## src/rtl/mips_ctrl_pkg.sv

```systemverilog
// Shared constants for the multicycle MIPS controller.
// MULTICYCLE_ILLEGAL_TRAP_EN adds the ERROR state.
package mips_ctrl_pkg;

  localparam logic [3:0] S_START    = 4'd0;
  localparam logic [3:0] S_FETCH    = 4'd1;
  localparam logic [3:0] S_DECODE   = 4'd2;
  localparam logic [3:0] S_MEMADR   = 4'd3;
  localparam logic [3:0] S_MEMREAD  = 4'd4;
  localparam logic [3:0] S_MEMWB    = 4'd5;
  localparam logic [3:0] S_MEMWRITE = 4'd6;
  localparam logic [3:0] S_EXECUTE  = 4'd7;
  localparam logic [3:0] S_ALUWB    = 4'd8;
  localparam logic [3:0] S_BEQ      = 4'd9;
  localparam logic [3:0] S_ADDIEX   = 4'd10;
  localparam logic [3:0] S_ADDIWB   = 4'd11;
  localparam logic [3:0] S_JUMP     = 4'd12;
`ifdef MULTICYCLE_ILLEGAL_TRAP_EN
  localparam logic [3:0] S_ERROR    = 4'd13;
`endif

  localparam logic [5:0] OP_R    = 6'b000000;
  localparam logic [5:0] OP_LW   = 6'b100011;
  localparam logic [5:0] OP_SW   = 6'b101011;
  localparam logic [5:0] OP_BEQ  = 6'b000100;
  localparam logic [5:0] OP_ADDI = 6'b001000;
  localparam logic [5:0] OP_J    = 6'b000010;

  localparam logic [2:0] ALU_ADD = 3'b010;
  localparam logic [2:0] ALU_SUB = 3'b110;
  localparam logic [2:0] ALU_AND = 3'b000;
  localparam logic [2:0] ALU_OR  = 3'b001;
  localparam logic [2:0] ALU_SLT = 3'b111;

  localparam logic [1:0] SRCB_RD2   = 2'b00;
  localparam logic [1:0] SRCB_FOUR  = 2'b01;
  localparam logic [1:0] SRCB_IMM   = 2'b10;
  localparam logic [1:0] SRCB_IMMSH = 2'b11;

  localparam logic [1:0] PCSRC_ALU    = 2'b00;
  localparam logic [1:0] PCSRC_ALUOUT = 2'b01;
  localparam logic [1:0] PCSRC_JUMP   = 2'b10;

  typedef enum logic [1:0] {
    ALUOP_ADD,
    ALUOP_SUB,
    ALUOP_FUNCT
  } aluop_e;

endpackage

```

## src/rtl/alu_decoder.sv

```systemverilog
// Maps the state-supplied ALU class and funct
// field onto the datapath ALU operation code.
module alu_decoder
  import mips_ctrl_pkg::*;
(
  input  aluop_e      aluop,
  input  logic [3:0]  funct,
  output logic [2:0]  alucontrol
);

  // Class select, with R-type funct lookup
  always_comb begin
    alucontrol = ALU_ADD;
    case (aluop)
      ALUOP_ADD: alucontrol = ALU_ADD;
      ALUOP_SUB: alucontrol = ALU_SUB;
      ALUOP_FUNCT: begin
        case (funct)
          4'b0000: alucontrol = ALU_ADD;
          4'b0010: alucontrol = ALU_SUB;
          4'b0100: alucontrol = ALU_AND;
          4'b0101: alucontrol = ALU_OR;
          4'b1010: alucontrol = ALU_SLT;
          default: alucontrol = ALU_ADD;
        endcase
      end
      default: alucontrol = ALU_ADD;
    endcase
  end

endmodule

```

## src/rtl/multicycle_controller.sv

```systemverilog
// Multicycle MIPS sequencing FSM with memory wait states.
// MULTICYCLE_ILLEGAL_TRAP_EN traps unknown opcodes.
module multicycle_controller
  import mips_ctrl_pkg::*;
(
  input  logic       clk,
  input  logic       reset,
  input  logic [5:0] op,
  input  logic [3:0] funct,
  input  logic       zero,
  input  logic       mem_ready,
  output logic       mem_req,
  output logic       memwrite,
  output logic       iord,
  output logic       irwrite,
  output logic       pcen,
  output logic       regwrite,
  output logic       regdst,
  output logic       memtoreg,
  output logic       alusrca,
  output logic [1:0] alusrcb,
  output logic [2:0] alucontrol,
  output logic [1:0] pcsrc,
  output logic       instr_done,
  output logic       illegal_op
);

  logic [3:0] state_q;
  logic [3:0] state_d;
  aluop_e     aluop;
  logic       op_mem;
  logic       op_known;
  logic [3:0] bad_next;

  assign op_mem   = (op == OP_LW) || (op == OP_SW);
  assign op_known = op_mem || (op == OP_R) ||
                    (op == OP_BEQ) || (op == OP_ADDI) ||
                    (op == OP_J);

`ifdef MULTICYCLE_ILLEGAL_TRAP_EN
  assign bad_next = S_ERROR;
`else
  assign bad_next = S_FETCH;
`endif

  // Next-state sequencing
  always_comb begin
    state_d = state_q;
    case (state_q)
      S_START:  state_d = S_FETCH;
      S_FETCH:  if (mem_ready) state_d = S_DECODE;
      S_DECODE: begin
        unique case (1'b1)
          op_mem:          state_d = S_MEMADR;
          (op == OP_R):    state_d = S_EXECUTE;
          (op == OP_BEQ):  state_d = S_BEQ;
          (op == OP_ADDI): state_d = S_ADDIEX;
          (op == OP_J):    state_d = S_JUMP;
          default:         state_d = bad_next;
        endcase
      end
      S_MEMADR:
        state_d = (op == OP_LW) ? S_MEMREAD
                                : S_MEMWRITE;
      S_MEMREAD:  if (mem_ready) state_d = S_MEMWB;
      S_MEMWB:    state_d = S_FETCH;
      S_MEMWRITE: if (mem_ready) state_d = S_FETCH;
      S_EXECUTE:  state_d = S_ALUWB;
      S_ALUWB:    state_d = S_FETCH;
      S_BEQ:      state_d = S_FETCH;
      S_ADDIEX:   state_d = S_ADDIWB;
      S_ADDIWB:   state_d = S_FETCH;
      S_JUMP:     state_d = S_FETCH;
`ifdef MULTICYCLE_ILLEGAL_TRAP_EN
      S_ERROR:    state_d = S_ERROR;
`endif
      default:    state_d = S_START;
    endcase
  end

  // State register; reset forces START asynchronously
  always_ff @(posedge clk or negedge reset) begin
    if (!reset) state_q <= S_START;
    else        state_q <= state_d;
  end

  // Per-state datapath controls
  always_comb begin
    mem_req    = 1'b0;
    memwrite   = 1'b0;
    iord       = 1'b0;
    irwrite    = 1'b0;
    pcen       = 1'b0;
    regwrite   = 1'b0;
    regdst     = 1'b0;
    memtoreg   = 1'b0;
    alusrca    = 1'b0;
    alusrcb    = SRCB_RD2;
    aluop      = ALUOP_ADD;
    pcsrc      = PCSRC_ALU;
    instr_done = 1'b0;
    illegal_op = 1'b0;
    case (state_q)
      S_FETCH: begin
        mem_req = 1'b1;
        alusrcb = SRCB_FOUR;
        irwrite = mem_ready;
        pcen    = mem_ready;
      end
      S_DECODE: begin
        alusrcb = SRCB_IMMSH;
`ifndef MULTICYCLE_ILLEGAL_TRAP_EN
        instr_done = !op_known;
`endif
      end
      S_MEMADR: begin
        alusrca = 1'b1;
        alusrcb = SRCB_IMM;
      end
      S_MEMREAD: begin
        mem_req = 1'b1;
        iord    = 1'b1;
      end
      S_MEMWB: begin
        regwrite   = 1'b1;
        memtoreg   = 1'b1;
        instr_done = 1'b1;
      end
      S_MEMWRITE: begin
        mem_req    = 1'b1;
        memwrite   = 1'b1;
        iord       = 1'b1;
        instr_done = mem_ready;
      end
      S_EXECUTE: begin
        alusrca = 1'b1;
        aluop   = ALUOP_FUNCT;
      end
      S_ALUWB: begin
        regwrite   = 1'b1;
        regdst     = 1'b1;
        instr_done = 1'b1;
      end
      S_BEQ: begin
        alusrca    = 1'b1;
        aluop      = ALUOP_SUB;
        pcsrc      = PCSRC_ALUOUT;
        pcen       = zero;
        instr_done = 1'b1;
      end
      S_ADDIEX: begin
        alusrca = 1'b1;
        alusrcb = SRCB_IMM;
      end
      S_ADDIWB: begin
        regwrite   = 1'b1;
        instr_done = 1'b1;
      end
      S_JUMP: begin
        pcsrc      = PCSRC_JUMP;
        pcen       = 1'b1;
        instr_done = 1'b1;
      end
`ifdef MULTICYCLE_ILLEGAL_TRAP_EN
      S_ERROR: illegal_op = 1'b1;
`endif
      default: ;
    endcase
    if (state_q == S_START) aluop = ALUOP_ADD;
  end

  // ALU op is zero in states that leave the ALU idle
  logic [2:0] alu_raw;

  alu_decoder u_alu_decoder (
    .aluop      (aluop),
    .funct      (funct),
    .alucontrol (alu_raw)
  );

  // Only states that actually use the ALU present an opcode
  always_comb begin
    alucontrol = 3'b000;
    case (state_q)
      S_FETCH, S_DECODE, S_MEMADR,
      S_EXECUTE, S_BEQ, S_ADDIEX:
        alucontrol = alu_raw;
      default: alucontrol = 3'b000;
    endcase
  end

endmodule
```

## config.mk

```make
export PLATFORM = asap7
export DESIGN_NAME = multicycle_controller
export DESIGN_NICKNAME = d
export VERILOG_FILES = /design/src/rtl/mips_ctrl_pkg.sv /design/src/rtl/alu_decoder.sv /design/src/rtl/multicycle_controller.sv
export SDC_FILE = /design/constraint.sdc
export NUM_CORES = 1
export LEC_CHECK = 0
export ABC_CLOCK_PERIOD_IN_PS = 480
export BUFFER_PORTS_ARGS = -buffer_cell BUFx2_ASAP7_75t_R
export CAP_MARGIN = 20
export CORE_ASPECT_RATIO = 0.7
export CORE_MARGIN = 2
export CORE_UTILIZATION = 29
export CORNER = TC
export CTS_CLUSTER_DIAMETER = 25
export DETAILED_ROUTE_END_ITERATION = 16
export GPL_TIMING_DRIVEN = 1
export REMOVE_ABC_BUFFERS = 1
export SETUP_SLACK_MARGIN = 50.0
export SYNTH_ARGS = -nofsm -noshare
export SYNTH_HDL_FRONTEND = slang
export SYNTH_HIERARCHICAL = 1
export SYNTH_MINIMUM_KEEP_SIZE = 0
export SYNTH_SLANG_ARGS = --single-unit
```

## constraint.sdc

```tcl
# times in ps, capacitances in fF
create_clock -name clk -period 480 [get_ports clk]
set_input_delay 96 -clock clk [delete_from_list [all_inputs] [get_ports clk]]
set_output_delay 96 -clock clk [all_outputs]
set_load 2 [all_outputs]
```

=== After elaboration in Yosys (flattened, before gate mapping) ===
Cells that the tools add are included.

* Register bits: 4
* Input bits: 14
* Output and inout bits: 18
* Word-level logic and storage cells: 67

* Equal/unequal tests: 26
* Multiplexer cells: 23
* Reductions and logical operators: 17

{| class="wikitable"
|+ Operator list
! cell !! count
|-
| one-hot mux 4 bit (8 select lines) || 1
|-
| == test 4 x 3 -> 1 bit, second input constant || 6
|-
| == test 4 bit, second input constant || 6
|-
| one-hot mux 4 bit (5 select lines) || 1
|-
| == test 4 x 2 -> 1 bit, second input constant || 3
|-
| == test 6 bit, second input constant || 2
|-
| two-way mux 4 bit || 3
|-
| one-hot mux 3 bit (4 select lines) || 1
|-
| OR reduction 6 bit || 2
|-
| two-way mux 1 bit || 8
|-
| one-hot mux 2 bit (2 select lines) || 2
|-
| == test 6 x 2 -> 1 bit, second input constant || 1
|-
| == test 6 x 3 -> 1 bit, second input constant || 1
|-
| == test 6 x 4 -> 1 bit, second input constant || 1
|-
| zero test 6 bit || 1
|-
| inequality test 2 bit, second input constant || 3
|-
| one-hot mux 1 bit (3 select lines) || 2
|-
| one-hot mux 2 bit (3 select lines) || 1
|-
| one-hot mux 3 bit (2 select lines) || 1
|-
| OR reduction 3 bit || 2
|-
| logical OR 1 bit || 5
|-
| OR reduction 5 bit || 1
|-
| == test 4 x 1 -> 1 bit, second input constant || 1
|-
| zero test 4 bit || 1
|-
| 8 further kinds || 10
|}

=== Depth between registers and ports, before layout ===
Gate-level depths: netlist of the first run.

* Word-level depth: 8
* Gate-level depth with buffers: 7
* Mapped depth without buffers: 6

=== By module ===
Netlist of the first run, hierarchy kept.

{| class="wikitable"
|+ Modules (own cells, without submodules)
! module !! times used !! cells an instance !! area each (µm²) !! sequential area each (µm²)
|-
| multicycle_controller || 1 || 98 || 10.570 || 1.516
|-
| alu_decoder || 1 || 12 || 0.948 || 0.000
|}

=== Least setup slack after synthesis of the first run ===
Ideal clock, no wire load.

* Path type: reg-to-output
* Start: register state_q[0]
* End: output alucontrol[2]
* Arrival: 239.4 ps
* Required time: 384.0 ps
* Path slack: 144.6 ps
* Stages on the path, launching flop included: 8
* Path buffers: 1
* Cell sequence: DFFASRHQNx1 BUFx2 INVx2 AND3x1 AND2x2 AND5x1 AO21x2 AND2x2

* Longest elaborated chain between the ends: 6
* Elaborated cells on any way between the ends: 14
* Classes of those cells: eq/ne (8); mux (4); reduce/logical (2)

{| class="wikitable"
|+ Ends and longest elaborated chain
! element !! RTL line !! text
|-
| start, declared || multicycle_controller.sv:28 || <nowiki>logic [3:0] state_q;</nowiki>
|-
| start signal, assigned || multicycle_controller.sv:84 || <nowiki>else state_q <= state_d;</nowiki>
|-
| == test 4 bit / == test 4 x 3 -> 1 bit (equally long branches) || multicycle_controller.sv:103 || <nowiki>case (state_q)</nowiki>
|-
| one-hot mux 2 bit (2 select lines) || multicycle_controller.sv:103 ||
|-
| two-way mux 2 bit (*) || multicycle_controller.sv:169 || <nowiki>if (state_q == S_START) aluop = ALUOP_ADD;</nowiki>
|-
| via aluop[1] || multicycle_controller.sv:30 || <nowiki>aluop_e aluop;</nowiki>
|-
| == test 2 bit / == test 2 x 1 -> 1 bit (equally long branches) || alu_decoder.sv:14 || <nowiki>case (aluop)</nowiki>
|-
| one-hot mux 3 bit (2 select lines) (*) || alu_decoder.sv:14 ||
|-
| via alu_raw[2] || multicycle_controller.sv:173 || <nowiki>logic [2:0] alu_raw;</nowiki>
|-
| two-way mux 3 bit (*) || multicycle_controller.sv:184 || <nowiki>case (state_q)</nowiki>
|-
| end, declared || multicycle_controller.sv:22 || <nowiki>output logic [2:0] alucontrol,</nowiki>
|}

Mark *: on every way through the listed nets, which the timed path passes. The rest lies on a longest branch.

=== Worst setup path in the final report of the first run ===
* Start: register state_q[3]
* End: output alucontrol[2]

* Longest elaborated chain between the ends: 6
* Elaborated cells on any way between the ends: 14
* Classes of those cells: eq/ne (8); mux (4); reduce/logical (2)

{| class="wikitable"
|+ Ends and longest elaborated chain
! element !! RTL line
|-
| == test 4 bit / == test 4 x 3 -> 1 bit (equally long branches) || multicycle_controller.sv:103
|-
| one-hot mux 2 bit (2 select lines) || multicycle_controller.sv:103
|-
| two-way mux 2 bit (*) || multicycle_controller.sv:169
|-
| == test 2 bit / == test 2 x 1 -> 1 bit (equally long branches) || alu_decoder.sv:14
|-
| one-hot mux 3 bit (2 select lines) (*) || alu_decoder.sv:14
|-
| via alu_raw[2] || multicycle_controller.sv:173
|-
| two-way mux 3 bit (*) || multicycle_controller.sv:184
|}

Marks and branches as above.

==> flow_metrics.env, run 1 <==
export IMPL_outcome="complete, no violations"
export IMPL_post_drt_wl_per_cell_um=1.750
export IMPL_layout_commonest_cell="BUFx2"
export IMPL_rsz0062_at_grt="false"
export IMPL_layout_drive_gt1_share=0.5286
export IMPL_cts_tree="built"
export IMPL_cp_slowest_stage_delay_ps=97
export IMPL_dieHeight_um=9.272
export IMPL_layout_nets=156
export IMPL_fin_ws_ps=72.77
export IMPL_place_ws_ps=98.83
export IMPL_crit_chain="NOR2x1 -> AND3x1 -> INVx2 -> AND5x1 -> AO21x2 -> AND2x2 -> BUFx2"
export IMPL_switching_share=0.4614
export IMPL_overflow=0
export IMPL_first_pass_iters=2
export IMPL_cp_max_fo=13
export IMPL_p_leak_uw=0.01223
export IMPL_largestRegisters="state_q x4"
export IMPL_ys_seq_area_frac=0.1316
export IMPL_cts_setup_buffers=0
export IMPL_cts_resized=0
export IMPL_vias=1125
export IMPL_slowest_stage="DFFASRHQNx1"
export IMPL_dpl_hpwl_um=260
export IMPL_fin_cells=176
export IMPL_start_util=0.3180
export IMPL_worst_ep_required_time_ps=384
export IMPL_syn_avg_cell_area_sq_um=0.1047
export IMPL_die_width_um=11.53
export IMPL_timing_rr_end="state_q[1]"
export IMPL_clock_sinks=4
export IMPL_netlist_area_sq_um=11.52
export IMPL_cts_root_buf="BUFx2"
export IMPL_slew_headroom=0.6806
export IMPL_crit_start="state_q[3]"
export IMPL_worst_hold_path_type="primary input to async pin"
export IMPL_seqPwrFrac=0.117
export IMPL_fmaxAchievable_mhz=2456
export IMPL_finalHoldViolations=0
export IMPL_ys_ff_latch=4
export IMPL_worst_slew_pin_slew_ps=102.2
export IMPL_reg2reg_depth=5
export IMPL_die_area_sq_um=106.9
export IMPL_clock_skew_ps=1.595
export IMPL_core_sq_um=36.22
export IMPL_n_antenna_cell=0
export IMPL_grt_use_total=0.03486
export IMPL_maxCapViolCount=0
export IMPL_postRouteAntennaNets=0
export IMPL_syn_inst=110
export IMPL_start_kind="register"
export IMPL_yosysWarnings=33
export IMPL_crit_arrival_ps=311
export IMPL_netSwitchingPower_uw=81.90
export IMPL_grt_pass1_wl_um=501
export IMPL_drv_slew=0
export IMPL_fin_util=0.4058
export IMPL_powerDensity_mw_per_mm2=12080
export IMPL_syn2layout_area_growth_pct=27.60
export IMPL_cts_hold_buf=0
export IMPL_clock_latency_ps=35
export IMPL_top_register="state_q"
export IMPL_rows=18
export IMPL_rrSetupSlack_ps=235
export IMPL_gp_congestion=0.5207
export IMPL_finalSetupViolCount=0
export IMPL_avgViaCountPerCell=6.392
export IMPL_ir_drop_v=0.002080
export IMPL_first_global_vias=1065
export IMPL_synth_distinct_cells=31
export IMPL_synth_async_sr_flop_share=1.000
export IMPL_period_share=0.8484
export IMPL_clock_path_buffers=2
export IMPL_numPortBuffers=30
export IMPL_r2r_start="state_q[3]"
export IMPL_path_class="register to output port"
export IMPL_ys_flop_type="DFFASRHQNx1"
export IMPL_largest_reg_flops=4
export IMPL_htreeDepth=1
export IMPL_p_int_uw=95.58
export IMPL_grt_max_degree=17
export IMPL_route_detailed_drc=0
export IMPL_ioPinCount=32
export IMPL_min_period_ps=407.2
export IMPL_clockPowerShare=0.058
export IMPL_cts_inserted_buffers=3
export IMPL_dp_cells=173
export IMPL_final_cell_mix="BUFx2, AND3x1, INVx1, AND2x2, OA21x2"
export IMPL_clk_pin_slew_ps=10
export IMPL_p_comb_frac=0.825
export IMPL_drt_total_wl_um=308
export IMPL_drt_iter0_markers=17
export IMPL_fin_setup_tns_ps=0
export IMPL_end_kind="output port"
## per-stage QoR
step,area (sq um),total power (uW),hold slack [ps]
floorplan,10.89,129.2,74.84
detailed placement,14.48,169.0,91.31
finish,14.70,177.5,53.24
CTS,14.70,179.5,53.70
global placement,14.48,168.9,90.90
global route,14.70,186.8,52.01
## cells by family after synthesis
logic type / Yosys count / synth area share
AND/OR/NAND/NOR: 50 / 0.4127
XOR/XNOR: 3 / 0.04177
AO/OA/AOI/OAI: 27 / 0.2823
buffers and inverters: 24 / 0.1241
flip-flops: 4 / 0.1316
other: 2 / 0.007595
## worst max-delay path, delay by kind of cell (launching register included)
kind | cells | cell delay, ps
AND/OR/NAND/NOR | 4 | 127
flip-flops | 1 | 97
buffers and inverters | 2 | 33
AO/OA/AOI/OAI | 1 | 17
## cells in the mapped netlist (2+ instances only)
library cell,count,share of area
OR3x1,2,0.015
OA31x2,3,0.057
XNOR2x2,2,0.028
AO32x1,2,0.020
INVx2,4,0.020
OR4x1,6,0.053
AND4x1,4,0.035
AO21x1,6,0.046
OA21x2,9,0.080
AND2x2,10,0.076
INVx1,10,0.038
DFFASRHQNx1,4,0.13
BUFx2,8,0.051
AND5x1,2,0.020
OR2x2,4,0.030
BUFx3,2,0.015
OA211x2,2,0.020
NAND2x1,5,0.038
AND3x1,12,0.091
NOR2x1,2,0.015
## cell type report
cell class | instances | area, sq um
Fill cell | 183 | 21.52
Inverter | 14 | 0.6707
Timing Repair Buffer | 34 | 2.537
Tap cell | 36 | 1.050
Sequential cell | 4 | 1.516
Clock buffer | 3 | 0.2187
Tie cell | 5 | 0.2187
Multi-Input combinational cell | 80 | 8.486
## power groups by stage
stage | registers [uW] | logic (uW) | clock network [uW]
after floorplan | 32.6 | 96.6 | 0
after global placement | 20.7 | 148 | 0
after detailed placement | 20.7 | 148 | 0
after CTS | 20.7 | 149 | 10.2
after global routing | 21.0 | 155 | 11.0
final | 20.8 | 146 | 10.3
## how the worst max path moves through the flow
stage	slack (ps)	cells past startpoint	to
final	73	7	alucontrol[2]
after global routing	58	7	alucontrol[2]
after CTS	73	7	alucontrol[2]
after detailed placement	99	6	instr_done
after global placement	100	6	instr_done
after floorplan	104	6	alucontrol[2]
## layer usage
layer / global-route usage / vias to the layer above / wire, um / part of all wire
M1: - / 444 / - / -
M2: 0.07129 / 567 / 110 / 0.36
M3: 0.06794 / 87 / 144 / 0.47
M4: 0.02176 / 25 / 35 / 0.11
M5: 0.008836 / 2 / 16 / 0.052
M6: 0 / 0 / 0 / 0
M7: 0 / - / 0 / 0
Note: power is estimated with default switching activity, not from simulation.
==> run 2, diff against run 1 <==
--- a/config.mk
+++ b/config.mk
@@ -5,7 +5,7 @@
 export SDC_FILE = /design/constraint.sdc
 export NUM_CORES = 1
 export LEC_CHECK = 0
-export ABC_CLOCK_PERIOD_IN_PS = 480
+export ABC_CLOCK_PERIOD_IN_PS = 360
 export BUFFER_PORTS_ARGS = -buffer_cell BUFx2_ASAP7_75t_R
 export CAP_MARGIN = 20
 export CORE_ASPECT_RATIO = 0.7
==> constraint.sdc (replaced) <==
# times in ps, capacitances in fF
create_clock -name clk -period 360 [get_ports clk]
set_input_delay 72 -clock clk [delete_from_list [all_inputs] [get_ports clk]]
set_output_delay 72 -clock clk [all_outputs]
set_load 2 [all_outputs]
==> run 2 against run 1 <==
Effect of this change: core utilization is 10 points higher; sequential share of layout area fell by 2.0 points; via count is 11% higher; critical path depth increased by 1; non-clock buffer count up 25; sequential power up 35%.
==> flow_metrics.env, run 2 (synthesized netlist as in run 1, its figures left out) <==
export IMPL_outcome="complete, no violations"
export IMPL_holdWs_ps=29.12
export IMPL_crit_arrival_ps=268
export IMPL_clock_skew_ps=1.527
export IMPL_final_cell_mix="BUFx2, BUFx3, AND3x1"
export IMPL_dp_cells=179
export IMPL_finalPower_uw=317.3
export IMPL_dieHeight_um=9.272
export IMPL_numPortBuffers=30
export IMPL_avgViaCountPerCell=6.234
export IMPL_cts_inserted_buffers=3
export IMPL_core_sq_um=36.22
export IMPL_reg2reg_depth=8
export IMPL_powerDensity_mw_per_mm2=17330
export IMPL_first_global_vias=1180
export IMPL_fin_cells=201
export IMPL_worst_hold_path_type="primary input to async pin"
export IMPL_rrSetupSlack_ps=97
export IMPL_p_leak_uw=0.01832
export IMPL_drv_slew=0
export IMPL_switching_share=0.4168
export IMPL_die_width_um=11.53
export IMPL_ir_drop_v=0.004020
export IMPL_start_kind="register"
export IMPL_largest_reg_flops=4
export IMPL_layout_nets=181
export IMPL_dpl_hpwl_um=283.6
export IMPL_grt_pass1_wl_um=571
export IMPL_crit_start="state_q[0]"
export IMPL_clock_path_buffers=2
export IMPL_first_pass_iters=2
export IMPL_finalSetupViolCount=0
export IMPL_netSwitchingPower_uw=132.3
export IMPL_n_antenna_cell=0
export IMPL_clock_sinks=4
export IMPL_grt_use_total=0.03987
export IMPL_grt_max_degree=14
export IMPL_path_class="register to output port"
export IMPL_overflow=0
export IMPL_rsz0062_at_grt="true"
export IMPL_worst_ep_required_time_ps=288
export IMPL_route_detailed_drc=0
export IMPL_die_area_sq_um=106.9
export IMPL_htreeDepth=1
export IMPL_cts_root_buf="BUFx2"
export IMPL_cts_tree="built"
export IMPL_syn2layout_area_growth_pct=58.99
export IMPL_r2r_start="state_q[1]"
export IMPL_period_share=0.9455
export IMPL_layout_drive_gt1_share=0.6485
export IMPL_slew_headroom=0.8171
export IMPL_top_register="state_q"
export IMPL_clockPowerShare=0.044
export IMPL_postRouteAntennaNets=0
export IMPL_drt_total_wl_um=367
export IMPL_fmaxAchievable_mhz=2938
export IMPL_start_util=0.3180
export IMPL_vias=1253
export IMPL_cp_max_fo=5
export IMPL_gp_congestion=0.5271
export IMPL_fin_setup_tns_ps=0
export IMPL_clk_pin_slew_ps=11
export IMPL_maxCapViolCount=0
export IMPL_min_period_ps=340.4
export IMPL_timing_rr_end="state_q[2]"
export IMPL_p_int_uw=185.1
export IMPL_end_kind="output port"
export IMPL_clock_latency_ps=34
export IMPL_p_comb_frac=0.868
export IMPL_largestRegisters="state_q x4"
export IMPL_rows=18
export IMPL_finalHoldViolations=0
export IMPL_worst_slew_pin_slew_ps=58.54
export IMPL_seqPwrFrac=0.088
export IMPL_crit_path_end="alucontrol[2]"
export IMPL_ioPinCount=32
export IMPL_drt_iter0_markers=32
export IMPL_post_drt_wl_per_cell_um=1.826
==> run 2: cell types whose count changed in the layout (fill, tap and decap cells not counted), moves of 2 or more <==
cell	delta
BUFx3	+22
BUFx6f	+9
BUFx2	-7
INVx1	-3
AND3x1	-2
AND3x4	+2
AND5x1	-2
AND5x2	+2
INVx3	+2
==> run 2: layer usage <==
layer  vias up  global-route usage  routed length, um
M3          65             0.07965                178
M5           0             0.01575                 18
M7           -                   0                  0
M1         494                   -                  -
M6           0                   0                  0
M2         669             0.08021                134
M4          25             0.01844                 35
==> run 2: layout make-up <==
class	count	area, sq um
timing repair buffer	59	5.380
tap	36	1.050
multi-input combinational	80	9.185
fill	193	17.90
clock buffer	3	0.2187
tie	5	0.2187
inverter	14	0.7436
sequential	4	1.516
==> run 2: worst min path at each step <==
stage | from | to | cells after the start
floorplan | reset | state_q[0] | 0
global placement | reset | state_q[1] | 1
detailed placement | reset | state_q[2] | 1
CTS | reset | state_q[2] | 1
global route | reset | state_q[0] | 1
finish | reset | state_q[0] | 1
==> run 2: what timing repair did <==
action,4_1_cts,5_1_grt
gates resized for setup,21,12
hold endpoints to repair,0,0
setup buffers,16,3
hold buffers,0,0
pin swaps,8,6
endpoints found under the setup margin,9,10
==> run 2: critical path, cell delays in order (launching register included) <==
cell         delay [ps]
DFFASRHQNx1          58
BUFx6f               25
INVx3                 9
AND3x4               25
AND2x4               21
AND5x2               40
AO21x2               17
AND2x2               20
BUFx6f               16
==> run 2: power groups by stage <==
stage / clock network, uW / registers, uW / logic [uW]
CTS: 13.9 / 27.6 / 258
global route: 14.6 / 28.1 / 286
floorplan: 0 / 43.5 / 129
global placement: 0 / 32.0 / 206
finish: 13.9 / 28.0 / 275
detailed placement: 0 / 31.4 / 208
==> run 2: metrics by stage <==
step | worst slack, ps | utilization | cell area, sq um
3_5_place_dp | 27.27 | 0.4143 | 15.00
2_1_floorplan | 7.859 | - | 10.89
5_1_grt | 14.39 | 0.5056 | 18.31
4_1_cts | 19.99 | 0.4835 | 17.51
6_report | 19.62 | 0.5056 | 18.31
3_3_place_gp | 28.49 | 0.4143 | 15.00
==> run 3, diff against run 2 <==
--- a/config.mk
+++ b/config.mk
@@ -12,7 +12,7 @@
 export CORE_MARGIN = 2
 export CORE_UTILIZATION = 29
 export CORNER = TC
-export CTS_CLUSTER_DIAMETER = 25
+export CTS_CLUSTER_DIAMETER = 15
 export DETAILED_ROUTE_END_ITERATION = 16
 export GPL_TIMING_DRIVEN = 1
 export REMOVE_ABC_BUFFERS = 1
==> constraint.sdc (replaced) <==
# times in ps, capacitances in fF
create_clock -name clk -period 360 [get_ports clk]
set_input_delay 18 -clock clk [delete_from_list [all_inputs] [get_ports clk]]
set_output_delay 18 -clock clk [all_outputs]
set_load 5 [all_outputs]
==> run 3 against run 2 <==
Effect of this change: hold slack worse by 23 ps; global-route usage decreased by 0.19 points; register-to-register slack better by 13 ps; clock power hardly changed; cell count is 9.0% lower; sequential share of layout area rose by 1.5 points; largest power group unchanged; clock skew shrank 0.27 ps; non-clock buffer count is 18 lower.
==> flow_metrics.env, run 3 (synthesized netlist as in run 1, its figures left out) <==
export IMPL_netSwitchingPower_uw=142.7
export IMPL_drv_slew=0
export IMPL_drt_total_wl_um=334
export IMPL_ff_latch_area_sq_um=1.516
export IMPL_dieHeight_um=9.272
export IMPL_cts_inserted_buffers=3
export IMPL_cp_slowest_stage_delay_ps=68
export IMPL_holdWs_ps=6.381
export IMPL_cts_tree="built"
export IMPL_p_int_uw=140.7
export IMPL_period_share=0.8429
export IMPL_avgViaCountPerCell=6.377
export IMPL_numPortBuffers=30
export IMPL_first_pass_iters=2
export IMPL_htreeDepth=1
export IMPL_vias=1167
export IMPL_clk_pin_slew_ps=10
export IMPL_start_kind="register"
export IMPL_r2r_start="state_q[0]"
export IMPL_drt_iter0_markers=21
export IMPL_clock_sinks=4
export IMPL_clock_path_buffers=2
export IMPL_final_cell_mix="BUFx2, AND3x1, INVx1, AND2x2"
export IMPL_clock_skew_ps=1.256
export IMPL_outcome="complete, no violations"
export IMPL_end_kind="output port"
export IMPL_p_leak_uw=0.01343
export IMPL_grt_use_total=0.03802
export IMPL_cpMostUsedCell="AND2x2"
export IMPL_postRouteAntennaNets=0
export IMPL_die_width_um=11.53
export IMPL_die_area_sq_um=106.9
export IMPL_cts_root_buf="BUFx2"
export IMPL_maxCapViolCount=0
export IMPL_fmaxAchievable_mhz=3295
export IMPL_reg2reg_depth=6
export IMPL_route_detailed_drc=0
export IMPL_worst_slew_pin_slew_ps=72.40
export IMPL_finalHoldViolations=0
export IMPL_p_comb_frac=0.859
export IMPL_seqPwrFrac=0.091
export IMPL_multi_input_area_sq_um=8.602
export IMPL_crit_chain="INVx2 -> AND3x1 -> AND2x2 -> INVx1 -> OR5x1 -> AND2x2 -> BUFx2"
export IMPL_top_register="state_q"
export IMPL_finalSetupViolCount=0
export IMPL_grt_pass1_wl_um=531
export IMPL_crit_arrival_ps=285
export IMPL_fin_setup_tns_ps=0
export IMPL_place_ws_ps=71.29
export IMPL_path_class="register to output port"
export IMPL_post_drt_wl_per_cell_um=1.825
export IMPL_first_global_vias=1072
export IMPL_ir_drop_v=0.003353
export IMPL_layout_drive_gt1_share=0.5578
export IMPL_timing_critical_path_buf_inv=3
export IMPL_fin_cells=183
export IMPL_fin_ws_ps=56.55
export IMPL_slew_headroom=0.7738
export IMPL_core_sq_um=36.22
export IMPL_dp_cells=173
export IMPL_cpLargestDelayFamily="simple AND/OR/NAND/NOR gates"
export IMPL_worst_hold_path_type="primary input to async pin"
export IMPL_cp_max_fo=4
export IMPL_rows=18
export IMPL_switching_share=0.5036
export IMPL_clock_latency_ps=35
export IMPL_overflow=0
export IMPL_fillerInstances=205
export IMPL_start_util=0.3180
export IMPL_min_period_ps=303.5
export IMPL_rrSetupSlack_ps=110
export IMPL_slowest_stage="DFFASRHQNx1"
export IMPL_powerDensity_mw_per_mm2=18270
export IMPL_syn2layout_area_growth_pct=34.69
export IMPL_rsz0062_at_grt="true"
export IMPL_worst_ep_required_time_ps=342
export IMPL_largestRegisters="state_q x4"
export IMPL_grt_max_degree=16
export IMPL_dpl_hpwl_um=275.4
export IMPL_layout_commonest_cell="BUFx2"
export IMPL_timing_rr_end="state_q[2]"
export IMPL_largest_reg_flops=4
export IMPL_path_depth=7
export IMPL_ioPinCount=32
export IMPL_gp_congestion=0.5164
export IMPL_n_antenna_cell=0
export IMPL_fin_util=0.4283
export IMPL_layout_nets=163
export IMPL_clockPowerShare=0.050
run 3: cell types whose count changed in the layout (fill, tap and decap cells not counted), sizes merged:
cell / before / now
BUF: 62 / 44
run 3: power groups by stage:
stage / Combinational [uW] / Sequential [uW] / Clock (uW)
detailed placement: 227 / 27.2 / 0
global route: 254 / 26.1 / 14.9
floorplan: 156 / 43.5 / 0
global placement: 226 / 26.9 / 0
finish: 244 / 25.7 / 14.1
CTS: 234 / 25.3 / 14.0
run 3: how the worst max path moves through the flow:
stage | startpoint | to | slack (ps)
finish | state_q[2] | alucontrol[1] | 57
CTS | state_q[0] | instr_done | 51
detailed placement | state_q[0] | alucontrol[2] | 71
global placement | state_q[0] | alucontrol[2] | 76
global route | state_q[0] | instr_done | 46
floorplan | state_q[0] | alucontrol[2] | 55
run 3: timing repair:
| item | in CTS | in global routing |
|---|---|---|
| gates resized for setup | 1 | 7 |
| setup buffers | 2 | 3 |
| hold endpoints to repair | 4 | 0 |
| pin swaps | 0 | 2 |
| endpoints found under the setup margin | 2 | 3 |
| hold buffers | 2 | 0 |
| gates cloned | 0 | 0 |
run 3: final cells by class:
class | count | area share
Clock buffer | 3 | 0.01410
Tap cell | 36 | 0.06767
Timing Repair Buffer | 41 | 0.2086
Sequential cell | 4 | 0.09774
Multi-Input combinational cell | 80 | 0.5545
Inverter | 14 | 0.04323
Tie cell | 5 | 0.01410
run 3: metrics by stage:
stage                     power (uW)  area [sq um]
after floorplan                199.9         10.89
after global placement         252.7         14.48
after detailed placement       253.8         14.48
after CTS                      273.6         15.03
after global routing           294.9         15.51
final                          283.4         15.51
run 3: layer usage:
metal,routed length [um],track usage,part of all wire
M3,152,0.06937,0.46
M2,118,0.08095,0.35
M4,44,0.02434,0.13
M5,19,0.01153,0.057
M6,0,0,0
M7,0,0,0
run 3: worst register-to-register path, stage by stage (launching register included):
cell and delay (ps):
DFFASRHQNx1 62, BUFx3 27, BUFx4f 28, AND4x1 41, BUFx3 21, AND3x1 27
OA31x2 27
